File: src/rtl/ocp_slave_fsm_pkg.sv
// Shared OCP widths/encodings (same values the OCP master uses) and slave FSM types.
`ifndef OCP_CONST_VH
`define OCP_CONST_VH
`define MADDR_WIDTH   8
`define MDATA_WIDTH   16
`define SDATA_WIDTH   `MDATA_WIDTH
`define OCP_CMD_IDLE  3'b000
`define OCP_CMD_WR    3'b001
`define OCP_CMD_RD    3'b010
`define OCP_RESP_NULL 2'b00
`define OCP_RESP_DVA  2'b01
`define OCP_RESP_FAIL 2'b10
`define OCP_RESP_ERR  2'b11
`endif

package ocp_slave_fsm_pkg;

  localparam int unsigned MADDR_W = `MADDR_WIDTH;
  localparam int unsigned MDATA_W = `MDATA_WIDTH;
  localparam int unsigned CNT_W   = 3;

  localparam logic [2:0] CMD_WR = `OCP_CMD_WR;
  localparam logic [2:0] CMD_RD = `OCP_CMD_RD;

  // FAIL (2'b10) is reserved and never produced by this slave
  localparam logic [1:0] RESP_NULL = `OCP_RESP_NULL;
  localparam logic [1:0] RESP_DVA  = `OCP_RESP_DVA;
  localparam logic [1:0] RESP_ERR  = `OCP_RESP_ERR;

  typedef enum logic [1:0] {
    ST_IDLE  = 2'd0,
    ST_RWAIT = 2'd1,
    ST_RESP  = 2'd2
  } state_e;

endpackage

File: src/rtl/ocp_slave_mem.sv
// Word storage: one synchronous write port, one asynchronous read port, async clear.
module ocp_slave_mem #(
  parameter int unsigned DEPTH = 16,
  parameter int unsigned WIDTH = 16
) (
  input  logic                     clk,
  input  logic                     rst_n,
  input  logic                     we,
  input  logic [$clog2(DEPTH)-1:0] waddr,
  input  logic [WIDTH-1:0]         wdata,
  input  logic [$clog2(DEPTH)-1:0] raddr,
  output logic [WIDTH-1:0]         rdata
);

  logic [WIDTH-1:0] mem_q [DEPTH];

  // Storage array; reset clears every word
  always_ff @(posedge clk or negedge rst_n) begin
    if (!rst_n) begin
      for (int unsigned i = 0; i < DEPTH; i++) begin
        mem_q[i] <= '0;
      end
    end else if (we) begin
      mem_q[waddr] <= wdata;
    end
  end

  assign rdata = mem_q[raddr];

endmodule

File: src/rtl/ocp_slave_fsm.sv
// OCP slave: posted writes, fixed-latency reads with DVA/ERR response, clock-enable aware.
module ocp_slave_fsm
  import ocp_slave_fsm_pkg::*;
#(
  parameter int unsigned DEPTH      = 16,
  parameter int unsigned RD_LATENCY = 2
) (
  input  logic                     Clk,
  input  logic                     reset,
  input  logic                     EnableClk,
  input  logic [`MADDR_WIDTH-1:0]  MAddr,
  input  logic [2:0]               MCmd,
  input  logic [`MDATA_WIDTH-1:0]  MData,
  input  logic                     MDataValid,
  output logic                     SCmdAccept,
  output logic                     SDataAccept,
  output logic [`SDATA_WIDTH-1:0]  SData,
  output logic [1:0]               SResp,
  output logic                     wr_err
);

  localparam int unsigned IDX_W = $clog2(DEPTH);
  localparam int unsigned AW1   = MADDR_W + 1;

  state_e              state_q, state_d;
  logic [CNT_W-1:0]    cnt_q, cnt_d;
  logic                rd_err_q, rd_err_d;
  logic [MDATA_W-1:0]  rd_data_q, rd_data_d;
  logic [1:0]          sresp_q, sresp_d;
  logic [MDATA_W-1:0]  sdata_q, sdata_d;
  logic                wr_err_q, wr_err_d;

  logic                is_wr_c, is_rd_c, cmd_acc_c, addr_ok_c, mem_we_c;
  logic [MDATA_W-1:0]  mem_rdata_c;

  // Command decode and accept handshake (combinational by interface definition)
  always_comb begin
    is_wr_c   = (MCmd == CMD_WR);
    is_rd_c   = (MCmd == CMD_RD);
    cmd_acc_c = EnableClk & (state_q == ST_IDLE) & (is_rd_c | (is_wr_c & MDataValid));
    addr_ok_c = ({1'b0, MAddr} < AW1'(DEPTH));
    mem_we_c  = cmd_acc_c & is_wr_c & addr_ok_c;
  end

  assign SCmdAccept  = cmd_acc_c;
  assign SDataAccept = cmd_acc_c & is_wr_c;

  ocp_slave_mem #(
    .DEPTH (DEPTH),
    .WIDTH (MDATA_W)
  ) u_mem (
    .clk   (Clk),
    .rst_n (reset),
    .we    (mem_we_c),
    .waddr (MAddr[IDX_W-1:0]),
    .wdata (MData),
    .raddr (MAddr[IDX_W-1:0]),
    .rdata (mem_rdata_c)
  );

  // Next-state, latency counter and response/error register inputs
  always_comb begin
    state_d   = state_q;
    cnt_d     = cnt_q;
    rd_err_d  = rd_err_q;
    rd_data_d = rd_data_q;
    sresp_d   = sresp_q;
    sdata_d   = sdata_q;
    wr_err_d  = wr_err_q;
    if (EnableClk) begin
      wr_err_d = cmd_acc_c & is_wr_c & ~addr_ok_c;
      case (state_q)
        ST_IDLE: begin
          if (cmd_acc_c && is_rd_c) begin
            // read data is snapshotted at the accept edge
            rd_err_d  = ~addr_ok_c;
            rd_data_d = addr_ok_c ? mem_rdata_c : '0;
            cnt_d     = CNT_W'(RD_LATENCY - 1);
            state_d   = (RD_LATENCY == 1) ? ST_RESP : ST_RWAIT;
          end
        end
        ST_RWAIT: begin
          cnt_d = cnt_q - CNT_W'(1);
          if (cnt_q <= CNT_W'(1)) begin
            state_d = ST_RESP;
          end
        end
        ST_RESP: begin
          state_d = ST_IDLE;
        end
        default: begin
          state_d = ST_IDLE;
        end
      endcase
      sresp_d = RESP_NULL;
      sdata_d = '0;
      if (state_d == ST_RESP) begin
        sresp_d = rd_err_d ? RESP_ERR : RESP_DVA;
        sdata_d = rd_data_d;
      end
    end
  end

  // State and output registers; everything holds while EnableClk is low
  always_ff @(posedge Clk or negedge reset) begin
    if (!reset) begin
      state_q   <= ST_IDLE;
      cnt_q     <= '0;
      rd_err_q  <= 1'b0;
      rd_data_q <= '0;
      sresp_q   <= RESP_NULL;
      sdata_q   <= '0;
      wr_err_q  <= 1'b0;
    end else begin
      state_q   <= state_d;
      cnt_q     <= cnt_d;
      rd_err_q  <= rd_err_d;
      rd_data_q <= rd_data_d;
      sresp_q   <= sresp_d;
      sdata_q   <= sdata_d;
      wr_err_q  <= wr_err_d;
    end
  end

  assign SResp  = sresp_q;
  assign SData  = sdata_q;
  assign wr_err = wr_err_q;

endmodule

File: config.mk
export PLATFORM = ihp-sg13g2
export DESIGN_NAME = ocp_slave_fsm
export DESIGN_NICKNAME = d
export VERILOG_FILES = /design/src/rtl/ocp_slave_fsm_pkg.sv /design/src/rtl/ocp_slave_mem.sv /design/src/rtl/ocp_slave_fsm.sv
export SDC_FILE = /design/constraint.sdc
export NUM_CORES = 1
export LEC_CHECK = 0
export BUFFER_PORTS_ARGS = -buffer_cell sg13g2_buf_2
export CAP_MARGIN = 20
export CORE_MARGIN = 22
export CORE_UTILIZATION = 50
export DETAILED_ROUTE_END_ITERATION = 10
export PLACE_DENSITY = 0.69
export SLEW_MARGIN = 5
export SYNTH_ARGS = -nofsm -noshare
export SYNTH_HDL_FRONTEND = slang
export SYNTH_HIERARCHICAL = 1
export SYNTH_SLANG_ARGS = --single-unit
File: constraint.sdc
create_clock -name Clk -period 5 [get_ports Clk]
set_input_delay 1.25 -clock Clk [delete_from_list [all_inputs] [get_ports Clk]]
set_output_delay 1.25 -clock Clk [all_outputs]
set_load 0.05 [all_outputs]
## Word-level counts from Yosys, hierarchy flattened

Index checks and enable logic that the tools add are counted.

| storage, ports and cells | value |
|---|---|
| bits in registers | 297 |
| bits of input ports | 31 |
| output and inout bits | 21 |
| word-level logic and storage cells | 68 |

| operators by class | value |
|---|---|
| add/sub/neg operators | 1 |
| magnitude comparators | 4 |
| eq/ne operators | 5 |
| muxes and demuxes | 21 |
| bitwise logic cells | 9 |
| reduce and logical (&&, ||, !) cells | 5 |

Operator list:

| cell | count |
|---|---|
| 256-bit bitwise mux | 1 |
| 16-bit 2-to-1 mux | 7 |
| 16-bit binary-select mux with 4-bit select | 1 |
| 16-bit demux with 4-bit select | 1 |
| 2-bit 2-to-1 mux | 5 |
| 8-bit by 5-bit < comparator with 1-bit output (second input constant) | 1 |
| 1-bit AND | 6 |
| 3-bit case mux with 2 select lines | 1 |
| 5-bit >= comparator (second input constant) | 1 |
| 5-bit by 1-bit < comparator with 1-bit output (second input constant) | 1 |
| 4-bit NOT with 5-bit output | 1 |
| 2-bit case mux with 2 select lines | 1 |
| 3-bit by 1-bit == test with 1-bit output (second input constant) | 1 |
| 3-bit by 2-bit == test with 1-bit output (second input constant) | 1 |
| 3-bit by 1-bit <= comparator with 1-bit output (second input constant) | 1 |
| 1-bit 2-to-1 mux | 3 |
| 3-bit 2-to-1 mux | 1 |
| 3-bit AND reduction | 1 |
| 3-bit by 1-bit subtractor with 3-bit output (second input constant) | 1 |
| 2-bit by 1-bit == test with 1-bit output (second input constant) | 1 |
| 2-bit == test (second input constant) | 1 |
| 1-bit logical AND | 2 |
| 2-bit logical NOT | 1 |
| 2-bit by 1-bit != test with 1-bit output (second input constant) | 1 |
| other kinds (3) | 3 |

## Depth between registers and ports, before layout

| depth | value |
|---|---|
| depth in word-level cells | 10 |
| depth in mapped cells | 9 |
| gate-level depth less buffers | 7 |

## Modules after synthesis

The synthesis kept the hierarchy.

Modules (own cells, without submodules):

| module | times used | cells each | area an instance (um2) | seq. area each (um2) |
|---|---|---|---|---|
| ocp_slave_mem | 1 | 739 | 21592.0 | 12541.1 |
| ocp_slave_fsm | 1 | 184 | 3314.9 | 1959.6 |

## Least setup slack after synthesis

No wires, ideal clock.

| timing | value |
|---|---|
| path type | input to output |
| from | in MCmd[1] |
| to | out SCmdAccept |
| arrival | 1.894 ns |
| required time | 3.750 ns |
| path slack | 1.856 ns |
| stages | 4 |
| buffers on the path | 1 |
| cells stage by stage | nor2b_1 -> nand4_1 -> buf_2 -> nand2_1 |

| between the ends | value |
|---|---|
| cells in the longest elaborated chain, start to end | 4 |
| elaborated cells on any way between the ends | 5 |
| those cells by class | 2 x eq/ne; 3 x bitwise |

RTL lines:

| what | line | RTL |
|---|---|---|
| from (decl) | ocp_slave_fsm.sv:12 | `input logic [2:0] MCmd,` |
| 3-bit by 1-bit == test with 1-bit output | ocp_slave_fsm.sv:38 | `is_wr_c = (MCmd == CMD_WR);` |
| 1-bit AND | ocp_slave_fsm.sv:40 | `cmd_acc_c = EnableClk & (state_q == ST_IDLE) & (is_rd_c \| (is_wr_c & MDataValid));` |
| 1-bit OR * | ocp_slave_fsm.sv:40 |  |
| 1-bit AND * | ocp_slave_fsm.sv:40 |  |
| to (decl) | ocp_slave_fsm.sv:15 | `output logic SCmdAccept,` |

Mark *: on every way between the ends. The rest lies on a longest branch, timed or not.

## Worst setup path in the final report

Same ends and word-level chain as after synthesis.

==> impl_results.md <==
* Status: complete, no violations
* DRC Markers at 0
* Drt initial violations at 248
* Chip Height at 267 um
* IO buf count at 51
* Ant diodes at 0
* RePlAce Congestion at 0.526
* Synthesized area at 0.0249 mm^2
* Synthesized flop and latch total at 296
* First-pass GRT wire length at 64900 um
* Startpoint types: input port
* # clock sinks at 296
* Via count at 7656
* Core region area at 0.0488 mm^2
* Syn Inst Count at between 900 and 1000
* Yosys cell types at 25
* Power Dens Cells at 203 mW/mm^2
* Worst VDD drop at roughly 1.1 mV
* Crit path arrival time at 2120 ps
* IO Pins at 52
* Syn avg cell area at ~27 um^2
* Antenna violations before repair at 0
* Total gr overflow at 0
* # nets final at around 1100
* Crit path time final at 3370 ps
* Placed cells at 1029
* Register Area at between 0.01 and 0.015 mm^2
* Hold path depth at 2
* Rows at slightly below 60
* Via density at about 7.1
* Layout cell share with drive strength beyond 1 at 14.8%
* Final-report hold violation count at 0
* Commonest cells after routing, fill and taps aside: dfrbpq_1, mux2_1, buf_1, mux4_1, buf_2
* CTS Buffer Depth at 3
* FMAX at 297 MHz
* CP required at approximately 3800 ps
* Hold_buf cts at 0
* RSZ-0062 raised after global routing: no
* Most common cell after layout, fill and taps aside: dfrbpq_1
* Max-cap violations at 0
* Critical setup path kind: input port to primary output
* Post-Synthesis Net Count at 954
* Worst-path fanout max at 8
* Die W at 267 um
* R2R Setup Slk at between 2000 and 2500 ps
* H-tree Lvls at 3
* Root Driver: buf_8
* FF-to-FF path depth at 8
* Hold Path Class: register to register
* Worst setup margin at ~1600 ps
* Vias in the first global route at 8616
* Clock-pin slew on the worst setup and hold paths at 30 ps
* Final core occ at 55.8%
* Slew Viols, Final at 0
* Post-synthesis sequential area ratio at about three fifths
* CTS tree: done
* Warnings from Yosys at 4
* Resized cells post-CTS at 0
* Critical Path Sink Type: primary output
* Fin Clk Skew at a little over 6 ps
* Post-Layout Cell Count at between 1000 and 1500
* Measured slew at the worst slew-check pin at ~730 ps
* DP Wirelength at approximately 31000 um
* Period utilization at about two thirds
* FILL cells at between 2000 and 2500
* Initial core utilization at 51.0%
* Clk Latency, worst-skew pair at 300 ps
* Pleak at 1550 nW
* Tapcells at 0
* Multi-input logic area at approximately 0.0090 mm^2
* DIE AREA at 0.0714 mm^2
* Post-route ant nets at 0
* Mean routed wirelength per cell at 39.5 um
* Largest net degree at the start of global routing at 9
* Post-CTS setup buffers at 0
* CTS buffer count at between 40 and 50
* Final wirelength at 42600 um
* Area Overhead vs Synth at 9.40%
* Max-fanout violation count at 0
* Setup TNS at 0 ps
* Total track usage at 7.83%
* Setup-failing EPs final at 0
* Worst slack at placement at ~1500 ps
* Pre-antenna DRT Iters at 4
* Slew headroom at 70.7%
## cells in the mapped netlist
library cell | number | share of area (%)
nand2b_1 | 22 | 0.80
buf_1 | 50 | 1.5
dfrbpq_1 | 296 | 58
mux4_1 | 64 | 9.8
nor4_2 | 1 | 0.087
o21ai_1 | 21 | 0.76
nor2b_1 | 7 | 0.25
nand4_1 | 4 | 0.17
nand2_1 | 30 | 0.87
nor3_1 | 3 | 0.11
nand2_2 | 7 | 0.31
nor3_2 | 3 | 0.20
and2_1 | 2 | 0.073
inv_1 | 38 | 0.83
nor2_1 | 14 | 0.41
nand3b_1 | 2 | 0.10
nor4_1 | 2 | 0.087
mux2_1 | 227 | 17
a22oi_1 | 32 | 1.4
mux2_2 | 48 | 3.8
buf_8 | 26 | 2.5
buf_4 | 16 | 0.93
buf_2 | 4 | 0.15
nand3_1 | 3 | 0.11
a21oi_1 | 1 | 0.036
## area by class of cell
cell class,instances,share of cell area (%)
clock buffers,49,7.44
inverters,38,0.759
multi-input cells,493,32.9
flip-flops and latches,296,53.2
repair buffers,202,5.73
## stage by stage
| step | power [W] | instance area, um^2 | hold slack [ps] |
|---|---|---|---|
| after detailed placement | 0.00360 | 25200 | 283 |
| after global placement | 0.00360 | 25200 | 280 |
| after global routing | 0.00566 | 27300 | 301 |
| after CTS | 0.00556 | 27300 | 291 |
| final | 0.00554 | 27300 | 288 |
| after floorplan | 0.00351 | 24900 | 299 |
## cell families (layout without fill, tap and decap cells)
family	Yosys count	count (layout)	synth area share, %
buffers and inverters	134	289	5.83
and+or+nand+nor	100	100	3.58
muxes	339	339	30.2
DFF	296	296	58.2
AOI/OAI and AO/OA	54	54	2.20
## flip-flops by register name, summed over array words and instances, names as in the netlist
| signal | count |
|---|---|
| state_q | 1 |
| rd_err_q | 1 |
| wr_err | 1 |
| u_mem/mem_q | 256 |
| rd_data_q | 16 |
| cnt_q | 3 |
| SData | 16 |
| SResp | 2 |
## worst max-delay path: stages
cell and delay, ps:
buf_2 60, nor2b_1 110, nand4_1 410, nand2_1 110, buf_2 170
## routing by layer
layer / vias to the layer above / part of all wire, % / track usage, % / wire, um
Metal2: 3676 / 49 / 17.4 / 20700
Metal1: 3911 / - / - / -
Metal4: 2 / 1.3 / 0.156 / 561
Metal3: 67 / 50 / 14.1 / 21400
Metal5: - / 0.033 / 0 / 14
## final timing paths
path | to | from
max | SCmdAccept | MCmd[1]
min | SData[9] | SData[9]
max reg2reg | u_mem/mem_q[71] | SResp[0]
min reg2reg | SData[9] | SData[9]
max in group asynchronous | u_mem/mem_q[3] | reset
min in group asynchronous | u_mem/mem_q[98] | reset
## power by group
part,internal [W],switching (W)
sequential,0.00329,0.0000200
combinational,0.000121,0.000149
clock,0.00129,0.000673
Note: power is estimated with default switching activity, not from simulation.
